**src/rtl/baccarat_round_ctrl_pkg.sv**
```systemverilog
// Shared state encoding and rank/score constants for the baccarat round controller.
package baccarat_pkg;

    typedef enum logic [3:0] {
        S_P1    = 4'd0,
        S_D1    = 4'd1,
        S_P2    = 4'd2,
        S_D2    = 4'd3,
        S_EVAL  = 4'd4,
        S_P3    = 4'd5,
        S_BEVAL = 4'd6,
        S_D3    = 4'd7,
        S_DONE  = 4'd8
    } state_t;

    localparam logic [3:0] NATURAL_MIN = 4'd8;
    localparam logic [3:0] DRAW_MAX    = 4'd5;
    localparam logic [3:0] FACE_MIN    = 4'd10;

    // Baccarat point value of a rank: tens and faces count as zero.
    function automatic logic [3:0] card_value(input logic [3:0] rank);
        return (rank >= FACE_MIN) ? 4'd0 : rank;
    endfunction

endpackage

```
**src/rtl/baccarat_round_ctrl_if.sv**
```systemverilog
// Step/score inputs and load/light outputs of the round controller.
interface baccarat_round_ctrl_if;

    logic       step;
    logic [3:0] pscore;
    logic [3:0] dscore;
    logic [3:0] pcard3;
    logic       load_pcard1;
    logic       load_pcard2;
    logic       load_pcard3;
    logic       load_dcard1;
    logic       load_dcard2;
    logic       load_dcard3;
    logic       player_win_light;
    logic       dealer_win_light;
    logic       round_done;
    logic       clear_cards;

    modport master (
        output step, pscore, dscore, pcard3,
        input  load_pcard1, load_pcard2, load_pcard3,
        input  load_dcard1, load_dcard2, load_dcard3,
        input  player_win_light, dealer_win_light, round_done, clear_cards
    );

    modport slave (
        input  step, pscore, dscore, pcard3,
        output load_pcard1, load_pcard2, load_pcard3,
        output load_dcard1, load_dcard2, load_dcard3,
        output player_win_light, dealer_win_light, round_done, clear_cards
    );

endinterface

```
**src/rtl/baccarat_round_ctrl_banker_draw_rule.sv**
```systemverilog
// Banker third-card tableau: decides whether the dealer draws given its score
// and the rank of the player's third card.
module banker_draw_rule
    import baccarat_pkg::*;
(
    input  logic [3:0] dscore,
    input  logic [3:0] pcard3,
    output logic       draw
);

    logic [3:0] p3v;

    assign p3v = card_value(pcard3);

    always_comb begin
        draw = 1'b0;
        unique case (dscore)
            4'd0, 4'd1, 4'd2: draw = 1'b1;
            4'd3:             draw = (p3v != 4'd8);
            4'd4:             draw = (p3v >= 4'd2) && (p3v <= 4'd7);
            4'd5:             draw = (p3v >= 4'd4) && (p3v <= 4'd7);
            4'd6:             draw = (p3v >= 4'd6) && (p3v <= 4'd7);
            default:          draw = 1'b0;
        endcase
    end

endmodule

```
**src/rtl/baccarat_round_ctrl.sv**
```systemverilog
// Baccarat round sequencer: deals, applies natural/third-card rules, drives lights.
// Optional restart from S_DONE is enabled by defining BACCARAT_ROUND_RESTART_EN.
module baccarat_round_ctrl
    import baccarat_pkg::*;
(
    input  logic                  slow_clock,
    input  logic                  resetb,
    baccarat_round_ctrl_if.slave  bus
);

    state_t state, state_nxt;
    logic   bank_draw;
    logic   lp1, lp2, lp3, ld1, ld2, ld3;
    logic   in_done;
`ifdef BACCARAT_ROUND_RESTART_EN
    logic   clr;
`endif

    banker_draw_rule u_draw (
        .dscore (bus.dscore),
        .pcard3 (bus.pcard3),
        .draw   (bank_draw)
    );

    always_ff @(posedge slow_clock or negedge resetb) begin
        if (!resetb) state <= S_P1;
        else         state <= state_nxt;
    end

    always_comb begin
        state_nxt = state;
        lp1 = 1'b0; lp2 = 1'b0; lp3 = 1'b0;
        ld1 = 1'b0; ld2 = 1'b0; ld3 = 1'b0;
`ifdef BACCARAT_ROUND_RESTART_EN
        clr = 1'b0;
`endif
        unique case (state)
            S_P1:    if (bus.step) begin lp1 = 1'b1; state_nxt = S_D1;  end
            S_D1:    if (bus.step) begin ld1 = 1'b1; state_nxt = S_P2;  end
            S_P2:    if (bus.step) begin lp2 = 1'b1; state_nxt = S_D2;  end
            S_D2:    if (bus.step) begin ld2 = 1'b1; state_nxt = S_EVAL; end
            S_EVAL: begin
                if (bus.step) begin
                    if (bus.pscore >= NATURAL_MIN || bus.dscore >= NATURAL_MIN)
                        state_nxt = S_DONE;
                    else if (bus.pscore <= DRAW_MAX)
                        state_nxt = S_P3;
                    else if (bus.dscore <= DRAW_MAX)
                        state_nxt = S_D3;
                    else
                        state_nxt = S_DONE;
                end
            end
            S_P3:    if (bus.step) begin lp3 = 1'b1; state_nxt = S_BEVAL; end
            S_BEVAL: if (bus.step) state_nxt = bank_draw ? S_D3 : S_DONE;
            S_D3:    if (bus.step) begin ld3 = 1'b1; state_nxt = S_DONE; end
            S_DONE: begin
`ifdef BACCARAT_ROUND_RESTART_EN
                if (bus.step) begin
                    clr       = 1'b1;
                    state_nxt = S_P1;
                end
`endif
            end
            // Unused encodings recover to the start of a round.
            default: state_nxt = S_P1;
        endcase
    end

    // Mealy strobes are masked by reset so an asserted reset never leaks a load.
    assign bus.load_pcard1 = resetb & lp1;
    assign bus.load_dcard1 = resetb & ld1;
    assign bus.load_pcard2 = resetb & lp2;
    assign bus.load_dcard2 = resetb & ld2;
    assign bus.load_pcard3 = resetb & lp3;
    assign bus.load_dcard3 = resetb & ld3;

    assign in_done              = resetb & (state == S_DONE);
    assign bus.round_done       = in_done;
    assign bus.player_win_light = in_done & (bus.pscore >= bus.dscore);
    assign bus.dealer_win_light = in_done & (bus.dscore >= bus.pscore);

`ifdef BACCARAT_ROUND_RESTART_EN
    assign bus.clear_cards = resetb & clr;
`else
    assign bus.clear_cards = 1'b0;
`endif

endmodule

```
**src/flat_wrapper.sv**
```systemverilog
// flat-port wrapper written by rule: the top's interface ports become plain ports
module baccarat_round_ctrl_flat import baccarat_pkg::*;
  (slow_clock, resetb, bus_step, bus_pscore, bus_dscore, bus_pcard3, bus_load_pcard1, bus_load_pcard2, bus_load_pcard3, bus_load_dcard1, bus_load_dcard2, bus_load_dcard3, bus_player_win_light, bus_dealer_win_light, bus_round_done, bus_clear_cards);
  baccarat_round_ctrl_if bus_i ();
  input  logic slow_clock;
  input  logic resetb;
  input wire logic [$bits(bus_i.step)-1:0] bus_step;
  input wire logic [$bits(bus_i.pscore)-1:0] bus_pscore;
  input wire logic [$bits(bus_i.dscore)-1:0] bus_dscore;
  input wire logic [$bits(bus_i.pcard3)-1:0] bus_pcard3;
  output wire logic [$bits(bus_i.load_pcard1)-1:0] bus_load_pcard1;
  output wire logic [$bits(bus_i.load_pcard2)-1:0] bus_load_pcard2;
  output wire logic [$bits(bus_i.load_pcard3)-1:0] bus_load_pcard3;
  output wire logic [$bits(bus_i.load_dcard1)-1:0] bus_load_dcard1;
  output wire logic [$bits(bus_i.load_dcard2)-1:0] bus_load_dcard2;
  output wire logic [$bits(bus_i.load_dcard3)-1:0] bus_load_dcard3;
  output wire logic [$bits(bus_i.player_win_light)-1:0] bus_player_win_light;
  output wire logic [$bits(bus_i.dealer_win_light)-1:0] bus_dealer_win_light;
  output wire logic [$bits(bus_i.round_done)-1:0] bus_round_done;
  output wire logic [$bits(bus_i.clear_cards)-1:0] bus_clear_cards;
  assign bus_i.step = bus_step;
  assign bus_i.pscore = bus_pscore;
  assign bus_i.dscore = bus_dscore;
  assign bus_i.pcard3 = bus_pcard3;
  assign bus_load_pcard1 = bus_i.load_pcard1;
  assign bus_load_pcard2 = bus_i.load_pcard2;
  assign bus_load_pcard3 = bus_i.load_pcard3;
  assign bus_load_dcard1 = bus_i.load_dcard1;
  assign bus_load_dcard2 = bus_i.load_dcard2;
  assign bus_load_dcard3 = bus_i.load_dcard3;
  assign bus_player_win_light = bus_i.player_win_light;
  assign bus_dealer_win_light = bus_i.dealer_win_light;
  assign bus_round_done = bus_i.round_done;
  assign bus_clear_cards = bus_i.clear_cards;
  baccarat_round_ctrl u_core (.slow_clock(slow_clock), .resetb(resetb), .bus(bus_i));
endmodule
```
**config.mk**
```make
export PLATFORM = asap7
export DESIGN_NAME = baccarat_round_ctrl_flat
export DESIGN_NICKNAME = d
export VERILOG_FILES = /design/src/rtl/baccarat_round_ctrl_pkg.sv /design/src/rtl/baccarat_round_ctrl_if.sv /design/src/rtl/baccarat_round_ctrl_banker_draw_rule.sv /design/src/rtl/baccarat_round_ctrl.sv /design/src/flat_wrapper.sv
export SDC_FILE = /design/constraint.sdc
export NUM_CORES = 1
export LEC_CHECK = 0
export BUFFER_PORTS_ARGS = -buffer_cell BUFx2_ASAP7_75t_R
export CORE_UTILIZATION = 50
export CORNER = WC
export CTS_CLUSTER_DIAMETER = 10
export DETAILED_ROUTE_END_ITERATION = 10
export PLACE_DENSITY = 0.83
export SLEW_MARGIN = 30
export SYNTH_ARGS = -nofsm -noshare
export SYNTH_HDL_FRONTEND = slang
export SYNTH_SLANG_ARGS = --single-unit
export TNS_END_PERCENT = 20
```
**constraint.sdc**
```tcl
# times in ps, capacitances in fF
create_clock -name slow_clock -period 1140 [get_ports slow_clock]
set_input_delay 342 -clock slow_clock [delete_from_list [all_inputs] [get_ports slow_clock]]
set_output_delay 342 -clock slow_clock [all_outputs]
set_load 5 [all_outputs]
```
**asap7_excerpts/config.mk**
```make
# From asap7/config.mk (excerpt)
# A value set with ?= is a default, which the design's own settings replace.
export DONT_USE_CELLS          = *x1p*_ASAP7* *xp*_ASAP7*
export DONT_USE_CELLS          += SDF* ICG*
export MIN_ROUTING_LAYER       ?= M2
export MIN_CLK_ROUTING_LAYER   ?= M4
export MAX_ROUTING_LAYER       ?= M7
```
**asap7_excerpts/tech.lef**
```lef
# From asap7/lef/asap7_tech_1x_201209.lef (excerpt)
LAYER M2
  TYPE ROUTING ;
  DIRECTION HORIZONTAL ;
  WIDTH 0.018 ;
  PITCH 0.045 0.036 ;
END M2
LAYER M3
  TYPE ROUTING ;
  DIRECTION VERTICAL ;
  PITCH 0.036 ;
  WIDTH 0.018 ;
END M3
LAYER M4
  TYPE ROUTING ;
  DIRECTION HORIZONTAL ;
  PITCH 0.048 ;
  WIDTH 0.024 ;
END M4
LAYER M5
  TYPE ROUTING ;
  DIRECTION VERTICAL ;
  PITCH 0.048 ;
  WIDTH 0.024 ;
END M5
LAYER M6
  TYPE ROUTING ;
  DIRECTION HORIZONTAL ;
  PITCH 0.064 ;
  WIDTH 0.032 ;
END M6
LAYER M7
  TYPE ROUTING ;
  DIRECTION VERTICAL ;
  PITCH 0.064 ;
  WIDTH 0.032 ;
  TYPE ROUTING ;
  DIRECTION VERTICAL ;
END M7
# From asap7/lef/asap7sc7p5t_28_R_1x_220121a.lef (excerpt)
SITE asap7sc7p5t
  CLASS CORE ;
  SIZE 0.054 BY 0.270 ;
END asap7sc7p5t
```
**asap7_excerpts/setRC.tcl**
```tcl
# From asap7/setRC.tcl (excerpt)
# Resistance in kohm and capacitance in fF, per um of wire. Final timing uses extracted values instead.
set_layer_rc -layer M2 -resistance 4.62311E-02 -capacitance 1.84542E-01
set_layer_rc -layer M3 -resistance 3.63251E-02 -capacitance 1.53955E-01
set_layer_rc -layer M4 -resistance 2.03083E-02 -capacitance 1.89434E-01
set_layer_rc -layer M5 -resistance 1.93005E-02 -capacitance 1.71593E-01
set_layer_rc -layer M6 -resistance 1.18619E-02 -capacitance 1.76146E-01
set_layer_rc -layer M7 -resistance 1.25311E-02 -capacitance 1.47030E-01
set_wire_rc -signal -resistance 3.23151E-02 -capacitance 1.73323E-01
set_wire_rc -clock -resistance 5.13971E-02 -capacitance 1.44549E-01
```
**asap7_excerpts/cells.lib**
```liberty
/* Excerpt of the cell library that the flow read, with its values unchanged. Cells: for some kinds
   of gate, the type with the most total area after synthesis (run 1). It also covers part of the
   worst setup path after synthesis (run 1). Delay tables are given for some arcs of that path, cut
   to the rows and columns near its slews and loads. Of an arc's conditions, only those that set its
   delay on the path are kept. The other tables are samples, cut to their first index points. Units
   and nominal conditions, the same in each file, are given once. Other cells, attributes and tables
   are omitted. */
/* asap7/lib/NLDM/asap7sc7p5t_AO_RVT_SS_nldm_211120.lib.gz */
library (asap7sc7p5t_AO_RVT_SS_nldm_211120) {
  delay_model : table_lookup;
  capacitive_load_unit (1,ff);
  leakage_power_unit : "1pW";
  time_unit : "1ps";
  voltage_unit : "1V";
  input_threshold_pct_fall : 50;
  input_threshold_pct_rise : 50;
  nom_temperature : 100;
  nom_voltage : 0.63;
  output_threshold_pct_fall : 50;
  output_threshold_pct_rise : 50;
  slew_lower_threshold_pct_fall : 10;
  slew_lower_threshold_pct_rise : 10;
  slew_upper_threshold_pct_fall : 90;
  slew_upper_threshold_pct_rise : 90;
  operating_conditions (PVT_0P63V_100C) {
    process : 1;
    temperature : 100;
    voltage : 0.63;
  }
  cell (AO21x1_ASAP7_75t_R) {
    area : 0.08748;
    leakage_power () {
      value : 1595.57;
    }
    pin (Y) {
      direction : output;
      function : "(A1 * A2) + (B)";
    }
    pin (A1) {
      direction : input;
      capacitance : 0.514506;
    }
    pin (A2) {
      direction : input;
      capacitance : 0.528252;
    }
    pin (B) {
      direction : input;
      capacitance : 0.529141;
    }
  }
}
/* asap7/lib/NLDM/asap7sc7p5t_INVBUF_RVT_SS_nldm_220122.lib.gz */
library (asap7sc7p5t_INVBUF_RVT_SS_nldm_211120) {
  lu_table_template (delay_template_7x7_x1) {
    variable_1 : input_net_transition;
    variable_2 : total_output_net_capacitance;
  }
  cell (BUFx6f_ASAP7_75t_R) {
    area : 0.1458;
    pin (Y) {
      direction : output;
      function : "A";
      timing () {
        related_pin : "A";
        timing_sense : positive_unate;
        timing_type : combinational;
        cell_fall (delay_template_7x7_x1) {
          index_1 ("20, 40");
          index_2 ("2.88, 5.76, 11.52");
          values ( \
            "28.8082, 32.1925, 37.8381", \
            "35.6888, 39.0962, 44.7122" \
          );
        }
      }
    }
    pin (A) {
      direction : input;
      capacitance : 1.11924;
    }
  }
  cell (INVx1_ASAP7_75t_R) {
    area : 0.04374;
    leakage_power () {
      value : 707.158;
    }
    pin (Y) {
      direction : output;
      function : "!A";
    }
    pin (A) {
      direction : input;
      capacitance : 0.578766;
    }
  }
  cell (INVx2_ASAP7_75t_R) {
    area : 0.05832;
    pin (Y) {
      direction : output;
      function : "!A";
      timing () {
        related_pin : "A";
        timing_sense : negative_unate;
        timing_type : combinational;
        cell_fall (delay_template_7x7_x1) {
          index_1 ("5, 10, 20");
          index_2 ("2.88, 5.76");
          values ( \
            "11.1772, 18.1694", \
            "13.0007, 20.0403", \
            "16.7959, 23.8112" \
          );
        }
      }
    }
    pin (A) {
      direction : input;
      capacitance : 1.10936;
    }
  }
}
/* asap7/lib/NLDM/asap7sc7p5t_OA_RVT_SS_nldm_211120.lib.gz */
library (asap7sc7p5t_OA_RVT_SS_nldm_211120) {
  lu_table_template (delay_template_7x7_x1) {
    variable_1 : input_net_transition;
    variable_2 : total_output_net_capacitance;
  }
  cell (OA211x2_ASAP7_75t_R) {
    area : 0.11664;
    pin (Y) {
      direction : output;
      function : "(A1 * B * C) + (A2 * B * C)";
      timing () {
        related_pin : "A2";
        timing_sense : positive_unate;
        timing_type : combinational;
        cell_fall (delay_template_7x7_x1) {
          index_1 ("5, 10, 20");
          index_2 ("1.44, 2.88");
          values ( \
            "48.666, 54.7872", \
            "50.0065, 56.1222", \
            "52.4528, 58.554" \
          );
        }
      }
    }
    pin (A1) {
      direction : input;
      capacitance : 0.452518;
    }
    pin (A2) {
      direction : input;
      capacitance : 0.481403;
    }
    pin (B) {
      direction : input;
      capacitance : 0.364942;
    }
    pin (C) {
      direction : input;
      capacitance : 0.375156;
    }
  }
  cell (OA21x2_ASAP7_75t_R) {
    area : 0.10206;
    leakage_power () {
      value : 2495.68;
    }
    pin (Y) {
      direction : output;
      function : "(A1 * B) + (A2 * B)";
    }
    pin (A1) {
      direction : input;
      capacitance : 0.513005;
    }
    pin (A2) {
      direction : input;
      capacitance : 0.542924;
    }
    pin (B) {
      direction : input;
      capacitance : 0.531608;
    }
  }
}
/* asap7/lib/NLDM/asap7sc7p5t_SEQ_RVT_SS_nldm_220123.lib */
library (asap7sc7p5t_SEQ_RVT_SS_nldm_220123) {
  power_lut_template (passive_power_template_7x1) {
    variable_1 : input_transition_time;
  }
  cell (DFFASRHQNx1_ASAP7_75t_R) {
    area : 0.37908;
    leakage_power () {
      value : 4004.39;
    }
    pin (QN) {
      direction : output;
      function : "IQN";
    }
    pin (CLK) {
      direction : input;
      capacitance : 0.433982;
      internal_power () {
        when : "(!D * !RESETN * !SETN * !QN)";
        rise_power (passive_power_template_7x1) {
          index_1 ("5, 10, 20");
          values ( \
            "0.212268, 0.210696, 0.208206" \
          );
        }
      }
    }
    pin (D) {
      direction : input;
      capacitance : 0.527811;
    }
    pin (RESETN) {
      direction : input;
      capacitance : 0.704025;
    }
    pin (SETN) {
      direction : input;
      capacitance : 1.02641;
    }
    ff (IQN,IQNN) {
      clear : "!SETN";
      clocked_on : "CLK";
      next_state : "!D";
      preset : "!RESETN";
    }
  }
}
/* asap7/lib/NLDM/asap7sc7p5t_SIMPLE_RVT_SS_nldm_211120.lib.gz */
library (asap7sc7p5t_SIMPLE_RVT_SS_nldm_211120) {
  lu_table_template (delay_template_7x7_x1) {
    variable_1 : input_net_transition;
    variable_2 : total_output_net_capacitance;
  }
  cell (AND2x2_ASAP7_75t_R) {
    area : 0.08748;
    leakage_power () {
      value : 2258.46;
    }
    pin (Y) {
      direction : output;
      function : "(A * B)";
    }
    pin (A) {
      direction : input;
      capacitance : 0.447496;
    }
    pin (B) {
      direction : input;
      capacitance : 0.490388;
    }
  }
  cell (MAJx2_ASAP7_75t_R) {
    area : 0.13122;
    pin (Y) {
      direction : output;
      function : "(A * B) + (A * C) + (B * C)";
      timing () {
        related_pin : "C";
        timing_sense : positive_unate;
        timing_type : combinational;
        when : "(!A * B)";
        cell_fall (delay_template_7x7_x1) {
          index_1 ("10, 20");
          index_2 ("1.44, 2.88, 5.76");
          values ( \
            "42.5983, 48.054, 56.9269", \
            "45.5792, 51.0205, 59.9099" \
          );
        }
      }
    }
    pin (A) {
      direction : input;
      capacitance : 0.55588;
    }
    pin (B) {
      direction : input;
      capacitance : 1.04623;
    }
    pin (C) {
      direction : input;
      capacitance : 0.882621;
    }
  }
  cell (OR2x2_ASAP7_75t_R) {
    area : 0.08748;
    pin (Y) {
      direction : output;
      function : "(A) + (B)";
      timing () {
        related_pin : "A";
        timing_sense : positive_unate;
        timing_type : combinational;
        cell_fall (delay_template_7x7_x1) {
          index_1 ("5, 10, 20");
          index_2 ("1.44, 2.88, 5.76");
          values ( \
            "35.482, 40.6937, 49.3193", \
            "36.8618, 42.101, 50.722", \
            "39.4118, 44.6492, 53.2617" \
          );
        }
      }
    }
    pin (A) {
      direction : input;
      capacitance : 0.473034;
    }
    pin (B) {
      direction : input;
      capacitance : 0.486821;
    }
  }
}
```
* Use of the excerpt's cells after synthesis (run 1)
Instances and area:
- DFFASRHQNx1 | number 4, area 1.516 sq um
- AO21x1 | number 12, area 1.050 sq um
- AND2x2 | number 9, area 0.787 sq um
- OA21x2 | number 6, area 0.612 sq um
- INVx1 | number 11, area 0.481 sq um
- OA211x2 | number 2, area 0.233 sq um
- OR2x2 | number 2, area 0.175 sq um
- BUFx6f | number 1, area 0.146 sq um
- MAJx2 | number 1, area 0.131 sq um
- INVx2 | number 1, area 0.058 sq um
- other types (22) | number 35, area 4.082 sq um
- total | number 84, area 9.273 sq um

* Worst setup path after synthesis (run 1), arc by arc
OpenSTA, ideal clock, no wires.
Start of the path: path type input -> output, arrival at the input port 342.0 ps
Arc by arc:
- INVx2 | timing arc A->Y, edges rise->fall, input slew 0.0 ps, fanout 5, output load 2.88 fF, arc delay 9.4 ps, arrival at the output 351.4 ps
- OR2x2 | timing arc A->Y, edges fall->fall, input slew 15.6 ps, fanout 1, output load 0.88 fF, arc delay 36.3 ps, arrival at the output 387.6 ps
- MAJx2 | timing arc C->Y, edges fall->fall, input slew 14.9 ps, fanout 2, output load 1.01 fF, arc delay 42.4 ps, arrival at the output 430.0 ps
- OA211x2 | timing arc A2->Y, edges fall->fall, input slew 17.0 ps, fanout 1, output load 0.48 fF, arc delay 47.7 ps, arrival at the output 477.7 ps
- OA211x2 | timing arc A2->Y, edges fall->fall, input slew 19.6 ps, fanout 1, output load 1.12 fF, arc delay 51.0 ps, arrival at the output 528.7 ps
- BUFx6f | timing arc A->Y, edges fall->fall, input slew 22.9 ps, fanout 1, output load 5.00 fF, arc delay 32.3 ps, arrival at the output 561.0 ps
End of the path: arrival time 561.0 ps, required time 798.0 ps, setup slack 237.0 ps

==> metrics, run 1 <==
FP Rows 15; Inserted Clock Buffers 3; WL M4 20 µm; post-CTS sizing 0; Ant. Diodes 0; Hold Fails Final Rpt 0; Worst-Skew Late Latency 49 ps; Crit. End Element primary output; Slowest cell on crit path OA211x2; instance count of the mapped netlist 84; HPWL Detailed 160 µm; Top delay family on crit path compound AO/OA/AOI/OAI gates; final setup TNS 0 ps; Peak VDD IR 1100 µV; final setup fails 0; Nets 127; pwr/cell area 2580 nW/µm²; clk buf depth 2; share of layout cells above drive strength 1 49.1%; final slew viol count 0; mean area per synthesized cell 0.110 µm²; Area contributors post-synth DFFASRHQNx1 16%, AO21x1 11%, AND2x2 8.5%; Data required, critical path 798 ps; post-CTS setup buffer count 0; Fillers 107; fraction of the yosys area taken by sequential cells 16.4%; area leader, netlist DFFASRHQNx1; clk root buf BUFx2; most numerous cell in the Yosys netlist AO21x1; Most flops, register u_core.state; CORE AREA 17.3 µm²; CP max FO 5; CP startpoint kind input port; hold-fix buffers at CTS 0; Chip Width 6.31 µm; grt total ovfl 0; CTS tree done; largest net degree at the start of global routing 10; top cells by count, synth 12 x AO21x1, 11 x INVx1, 9 x AND2x2; post-synth cell types 32; Setup CP Type in2out; Largest register FFs 4; DRC 0; status finished clean; synthesis-to-finish area growth 28.0%; vias in the first global route 783; M3 wire length 90 µm; first-pass GRT wire length 310 µm; port bufs 23; crit-path max cell delay 49 ps; WL/cell 1.34 µm; Iter 0 DRT Violations 11; fin crit period 944 ps; Final GP Congestion 0.485; top_reg_cell synth DFFASRHQNx1; CP cell instances BUFx2 -> INVx2 -> OR2x2 -> MAJx2 -> OA211x2 -> OA211x2 -> BUFx2; Slew headroom 67.8%; Boundary Pins 25; max cap viols 0; Tot GR Track Use 5.78%; FMAX 1.06 GHz; Final ANT Viol Nets 0; Power, Total 30.7 µW; via count 837; RSZ-0062 raised after global routing no; Routed WL 187 µm; Leakage Power 0.134 µW; FF+latch count, synth 4; WL M2 68 µm; die area 39.8 µm²; initial core utilization 53.7%; Sink Count 4; Slew @ Worst Pin 103 ps; Mapped Area 9.27 µm²; htree depth 1; post-synth top area share 16.4%; FF+latch area 1.52 µm²; Synthesis Warnings 1; Final Cycle Share 82.8%; Largest regs u_core.state: 4 flops; die height 6.31 µm; multi-input logic area 6.74 µm²; Hold Path Class reg2reg; Clock Pin Slew Worst Setup and Hold Paths 14 ps; worst path bufs/invs 3; Async SR Flop Fraction 100%; Final Skew 1.75 ps; drt pass-1 iters 2; critical path arrival 602 ps; vias per std cell 5.98
[cell type report]
type                       instances  share of cell area, %
tap                               30                   7.37
sequential                         4                   12.8
clock buffer                       3                   1.84
inverter                          13                   5.28
tie                                5                   1.84
multi-input combinational         62                   56.8
timing repair buffer              23                   14.1
[layer usage]
layer	part of all wire [%]	vias up	GRT usage (%)
M1	-	341	-
M2	36	433	11.4
M3	48	55	11.7
M4	11	8	3.30
M5	4.3	0	1.79
M6	0	0	0
M7	0	-	0
[cells in the final DEF (no fill, tap or decap), drive strengths merged]
master,synthesis,routed
DFFASRHQN,4,4
AO32,1,1
NOR3,2,2
BUF,3,26
NOR2,1,1
TIELO,1,1
NAND2,4,4
AOI211,1,1
TIEHI,1,4
AO31,1,1
AOI21,2,2
OR2,2,2
OR3,4,4
AND4,4,4
OA211,2,2
AND3,4,4
OR5,1,1
AO21,12,12
AO22,1,1
AND2,10,10
OA21,6,6
INV,13,13
OAI21,1,1
OA31,2,2
MAJ,1,1
[worst reg2reg max path: cells and delay by family, from the launching register on]
family          cells  stage delay, ps
compound gates      1              49
flops               1             125
buf+inv             1              53
simple gates        3             111
[per-stage QoR]
stage                     setup slack (ps)  utilization (%)  instance area [µm²]  std cells  hold slack (ps)
final                                  196             68.7                 11.9        140              146
after global routing                   193             68.7                 11.9        140              150
after CTS                              196             68.7                 11.9        140              144
after detailed placement               196             67.4                 11.6        137              146
after global placement                 198             67.4                 11.6        137              144
after floorplan                        237                -                 9.40         87              157
[cell families after synthesis]
family          count (synthesis)  synth area share (%)
compound gates                 29                  36.0
fa+ha+maj                       1                  1.42
buf+inv                        16                  10.1
flops                           4                  16.4
other cells                     2                 0.943
simple gates                   32                  35.2
[power breakdown]
part,leakage (µW),switching [µW],internal (µW)
logic,0.122,9.01,9.93
registers,0.00883,3.15,5.22
clock network,0.00283,1.18,2.05
[final timing paths]
path,end,from,slack (ps),cells past startpoint
max in group asynchronous,u_core.state[1],resetb,832,1
worst min register to register,u_core.state[1],u_core.state[3],146,1
worst max register to register,u_core.state[2],u_core.state[2],771,5
worst min-delay path,u_core.state[1],u_core.state[3],146,1
min in group asynchronous,u_core.state[2],resetb,292,1
worst max-delay path,bus_player_win_light,bus_dscore[0],196,7
(Power assumes the default switching activity.)
==> run 2: changes to the inputs <==
==> constraint.sdc (replaced) <==
# times in ps, capacitances in fF
create_clock -name slow_clock -period 890 [get_ports slow_clock]
set_input_delay 267 -clock slow_clock [delete_from_list [all_inputs] [get_ports slow_clock]]
set_output_delay 267 -clock slow_clock [all_outputs]
set_load 5 [all_outputs]
==> run 2 against run 1 <==
Core utilization unchanged. Sequential share of layout area unchanged. Combinational power increased by 28%. Via count decreased by 1.2%. Hold slack got worse by 0.21 ps. Clock power increased by 27%. Global-route usage about the same. Critical path depth unchanged.
==> metrics, run 2 (synthesis gave the netlist of run 1 again) <==
Peak VDD IR 1410 µV (+28%); Worst-Skew Late Latency 49 ps (about the same); Slew headroom 68.0% (+0.20 points); largest net degree at the start of global routing 10 (unchanged); drt pass-1 iters 3 (+1); Largest register FFs 4 (unchanged); pwr/cell area 3300 nW/µm² (+28%); Inserted Clock Buffers 3 (unchanged); Final ANT Viol Nets 0 (unchanged); port bufs 23 (unchanged); final setup fails 0 (unchanged); CORE AREA 17.3 µm² (unchanged); Hold Path Class reg2reg; max cap viols 0 (unchanged); Setup CP Type in2out; r2r startpoint u_core.state[2]; Hold Fails Final Rpt 0 (unchanged); die height 6.31 µm (unchanged); Iter 0 DRT Violations 6 (-5); initial core utilization 53.7% (unchanged); synthesis-to-finish area growth 28.0% (unchanged); CP max FO 5 (unchanged); first-pass GRT wire length 309 µm (-0.32%); Final Skew 1.75 ps (+0.00187 ps); die area 39.8 µm² (unchanged); final setup TNS 0 ps (unchanged); Crit. End Element primary output; vias in the first global route 789 (+0.77%); post-CTS setup buffer count 0 (unchanged); Boundary Pins 25 (unchanged); grt total ovfl 0 (unchanged); Tot GR Track Use 5.74% (-0.036 points); dpl ws 96.4 ps (-100 ps); RSZ-0062 raised after global routing no; via count 827 (-1.2%); Largest regs u_core.state: 4 flops; clk buf depth 2 (unchanged); Final GP Congestion 0.485 (about the same); htree depth 1 (unchanged); Nets 127 (unchanged); hold path startpoint u_core.state[3]; HPWL Detailed 159 µm (-0.87%); status finished clean; most frequent cells in the layout 26 x BUFx2, 12 x AO21x1, 11 x INVx1; fin crit period 794 ps; FP Rows 15 (unchanged); Setup WS post-layout 96.2 ps (-100 ps); Routed WL 185 µm (-1.1%); Chip Width 6.31 µm (unchanged); Leakage Power 0.134 µW (unchanged); vias per std cell 5.91 (-1.2%); Data required, critical path 623 ps (-175 ps); Slew @ Worst Pin 103 ps (-0.631 ps); Most flops, register u_core.state; most common cell after layout, fill and taps aside BUFx2; hold-fix buffers at CTS 0 (unchanged); clk root buf BUFx2; CP startpoint kind input port; Ant. Diodes 0 (unchanged); share of layout cells above drive strength 1 49.1% (unchanged); Worst Setup SP bus_dscore[0]; Clock Pin Slew Worst Setup and Hold Paths 14 ps (about the same); WL/cell 1.32 µm (-1.1%); post-CTS sizing 0 (unchanged); CTS tree done; FMAX 1.26 GHz; Sink Count 4 (unchanged); Final Cycle Share 89.2%; critical path arrival 527 ps (-75 ps); final slew viol count 0 (unchanged); DRC 0 (unchanged)
[run 2: cell counts in the layout (fill, tap and decap cells not counted)]
Identical to the previous run, type by type.
[run 2: worst paths after layout]
kind,endpoint,slack [ps],cells past startpoint
max,bus_player_win_light,96,7
min,u_core.state[1],146,1
max reg2reg,u_core.state[2],522,5
min reg2reg,u_core.state[1],146,1
max in group asynchronous,u_core.state[1],657,1
min in group asynchronous,u_core.state[2],217,1
[run 2: stage by stage]
stage          hold WS, ps  std cells  power, µW  area [µm²]  utilization [%]
6_report               146        140       39.2        11.9             68.7
3_5_place_dp           145        137       34.9        11.6             67.4
5_1_grt                150        140       40.8        11.9             68.7
3_3_place_gp           144        137       34.7        11.6             67.4
4_1_cts                143        140       39.1        11.9             68.7
2_1_floorplan          157         87       31.7        9.40                -
[run 2: routing by layer]
layer | vias to the layer above | share of wire (%) | global-route usage [%] | wire [µm]
M1 | 341 | - | - | -
M2 | 431 | 36 | 11.2 | 66
M3 | 47 | 49 | 11.7 | 90
M4 | 8 | 10 | 3.30 | 19
M5 | 0 | 4.3 | 1.79 | 8
M6 | 0 | 0 | 0 | 0
M7 | - | 0 | 0 | 0
[run 2: area by class of cell]
type | count | area (µm²)
multi-input combinational | 62 | 6.74
fill | 100 | 5.41
timing repair buffer | 23 | 1.68
sequential | 4 | 1.52
tap | 30 | 0.875
inverter | 13 | 0.627
clock buffer | 3 | 0.219
tie | 5 | 0.219
[run 2: where the power goes]
part / switching [µW] / internal [µW] / total [µW]
Sequential: 4.04 / 6.69 / 10.7
Clock: 1.50 / 2.63 / 4.13
Combinational: 11.5 / 12.7 / 24.4
Total: 17.1 / 22.0 / 39.2
[run 2: critical path, cell delays in order]
cell and delay (ps):
BUFx2 21, INVx2 16, OR2x2 38, MAJx2 43
OA211x2 48, OA211x2 49, BUFx2 43
==> run 3: changes to the inputs <==
==> constraint.sdc (replaced) <==
# times in ps, capacitances in fF
create_clock -name slow_clock -period 890 [get_ports slow_clock]
set_input_delay 267 -clock slow_clock [delete_from_list [all_inputs] [get_ports slow_clock]]
set_output_delay 267 -clock slow_clock [all_outputs]
set_load 0.5 [all_outputs]
==> run 3 against run 2 <==
Sequential cell count unchanged. Critical path depth unchanged. Final cell count unchanged. Sequential share of layout area unchanged. Largest power group unchanged. Maximum frequency up 1.9%. Clock-buffer cell count unchanged. Via count down 3.0%. Register-to-register slack worse by 4 ps. First-iteration DRC count rose to 3.3 times the previous value.
==> metrics, run 3 (synthesis gave the netlist of run 1 again) <==
post-CTS sizing 0 (unchanged); Worst-Skew Late Latency 49 ps (about the same); WL M4 19 µm (unchanged); grt total ovfl 0 (unchanged); CORE AREA 17.3 µm² (unchanged); RSZ-0062 raised after global routing no; WL M2 67 µm (+1.5%); WL/cell 1.31 µm (-1.1%); Final Cycle Share 87.5% (-1.7 points); Chip Width 6.31 µm (unchanged); fin crit period 779 ps (-14.8 ps); area post-placement 11.6 µm² (unchanged); R2R Setup Slk 518 ps (-4 ps); final slew viol count 0 (unchanged); Comb power frac 60.3% (-1.8 points); Largest register FFs 4 (unchanged); CTS tree done; Tot GR Track Use 5.81% (+0.072 points); worst path bufs/invs 3 (unchanged); post-CTS setup buffer count 0 (unchanged); M3 wire length 90 µm (unchanged); Iter 0 DRT Violations 20 (+14); Data required, critical path 623 ps (about the same); pwr/cell area 3160 nW/µm² (-4.4%); switching share of total power 41.0% (-2.5 points); die height 6.31 µm (unchanged); Peak VDD IR 1400 µV (-0.68%); internal power 22.0 µW (-0.18%); initial core utilization 53.7% (unchanged); critical path arrival 512 ps (-15 ps); status finished clean; synthesis-to-finish area growth 28.0% (unchanged); port bufs 23 (unchanged); Sink Count 4 (unchanged); top sig layer M5; Final Skew 1.84 ps (+0.0896 ps); Final GP Congestion 0.485 (unchanged); CP startpoint kind input port; Final ANT Viol Nets 0 (unchanged); Slowest cell on crit path OA211x2; power share of the clock group 11.0% (+0.5 points); via count 802 (-3.0%); drt pass-1 iters 3 (unchanged); Largest regs u_core.state: 4 flops; Fillers 116 (+16%); FMAX 1.28 GHz (+1.9%); first-pass GRT wire length 314 µm (+1.6%); sw power 15.3 µW (-10%); Clock Pin Slew Worst Setup and Hold Paths 14 ps (about the same); Setup CP Type in2out; Setup WS post-layout 111 ps (+14.8 ps); Inserted Clock Buffers 3 (unchanged); clk root buf BUFx2; share of layout cells above drive strength 1 49.1% (unchanged); Crit. End Element primary output; FP Rows 15 (unchanged); Boundary Pins 25 (unchanged); Hold Path Class reg2reg; Slew @ Worst Pin 105 ps (+2.27 ps); crit-path max cell delay 49 ps (about the same); CP max FO 5 (unchanged); Most flops, register u_core.state; Ant. Diodes 0 (unchanged); design area 11.9 µm² (unchanged); max cap viols 0 (unchanged); Nets 127 (unchanged); htree depth 1 (unchanged); Leakage Power 0.134 µW (unchanged); HPWL Detailed 156 µm (-1.6%); hold-fix buffers at CTS 0 (unchanged); vias per std cell 5.73 (-3.0%); clk buf depth 2 (unchanged); most common cell after layout, fill and taps aside BUFx2; Slew headroom 67.3% (-0.71 points); hold_ws 147 ps (+1.62 ps); Routed WL 183 µm (-1.1%); DRC 0 (unchanged); dpl ws 110 ps (+14.1 ps); Hold Fails Final Rpt 0 (unchanged); final setup TNS 0 ps (unchanged); die area 39.8 µm² (unchanged); largest net degree at the start of global routing 10 (unchanged); Top delay family on crit path compound AO/OA/AOI/OAI gates; vias in the first global route 789 (unchanged); final setup fails 0 (unchanged); CP cell instances BUFx2 -> INVx2 -> OR2x2 -> MAJx2 -> OA211x2 -> OA211x2 -> BUFx2; most frequent cells in the layout 26 x BUFx2, 12 x AO21x1, 11 x INVx1; sequential power share 28.7% (+1.3 points)
==> run 3: cell type report <==
| class | count | area, µm² | area share [%] |
|---|---|---|---|
| multi-input cells | 62 | 6.74 | 56.8 |
| clock buffers | 3 | 0.219 | 1.84 |
| inverters | 13 | 0.627 | 5.28 |
| repair buffers | 23 | 1.68 | 14.1 |
| well taps | 30 | 0.875 | 7.37 |
| flip-flops and latches | 4 | 1.52 | 12.8 |
| tie cells | 5 | 0.219 | 1.84 |
==> run 3: power groups by stage <==
| stage | Clock, µW | Sequential (µW) | Combinational, µW |
|---|---|---|---|
| 2_1_floorplan | 0 | 10.1 | 19.9 |
| 3_3_place_gp | 0 | 10.7 | 22.3 |
| 3_5_place_dp | 0 | 10.8 | 22.4 |
| 4_1_cts | 4.20 | 10.7 | 22.6 |
| 5_1_grt | 4.43 | 10.9 | 23.7 |
| 6_report | 4.14 | 10.8 | 22.6 |
==> run 3: stage by stage <==
stage	total power (µW)	instances	util, %
6_report	37.5	140	68.7
5_1_grt	39.1	140	68.7
2_1_floorplan	30.0	87	-
4_1_cts	37.5	140	68.7
3_5_place_dp	33.2	137	67.4
3_3_place_gp	33.0	137	67.4
==> run 3: routing by layer <==
layer	global-route usage (%)	vias up
M7	0	-
M6	0	0
M5	1.26	0
M4	3.51	8
M3	11.9	41
M2	11.6	412
M1	-	341
==> run 3: path summary, 6_finish.rpt <==
check	endpoint	cells after the start	from
setup reg to reg	u_core.state[2]	5	u_core.state[2]
max in group asynchronous	u_core.state[1]	1	resetb
setup / recovery	bus_player_win_light	7	bus_dscore[0]
hold reg to reg	u_core.state[1]	1	u_core.state[3]
min in group asynchronous	u_core.state[3]	1	resetb
hold / removal	u_core.state[1]	1	u_core.state[3]
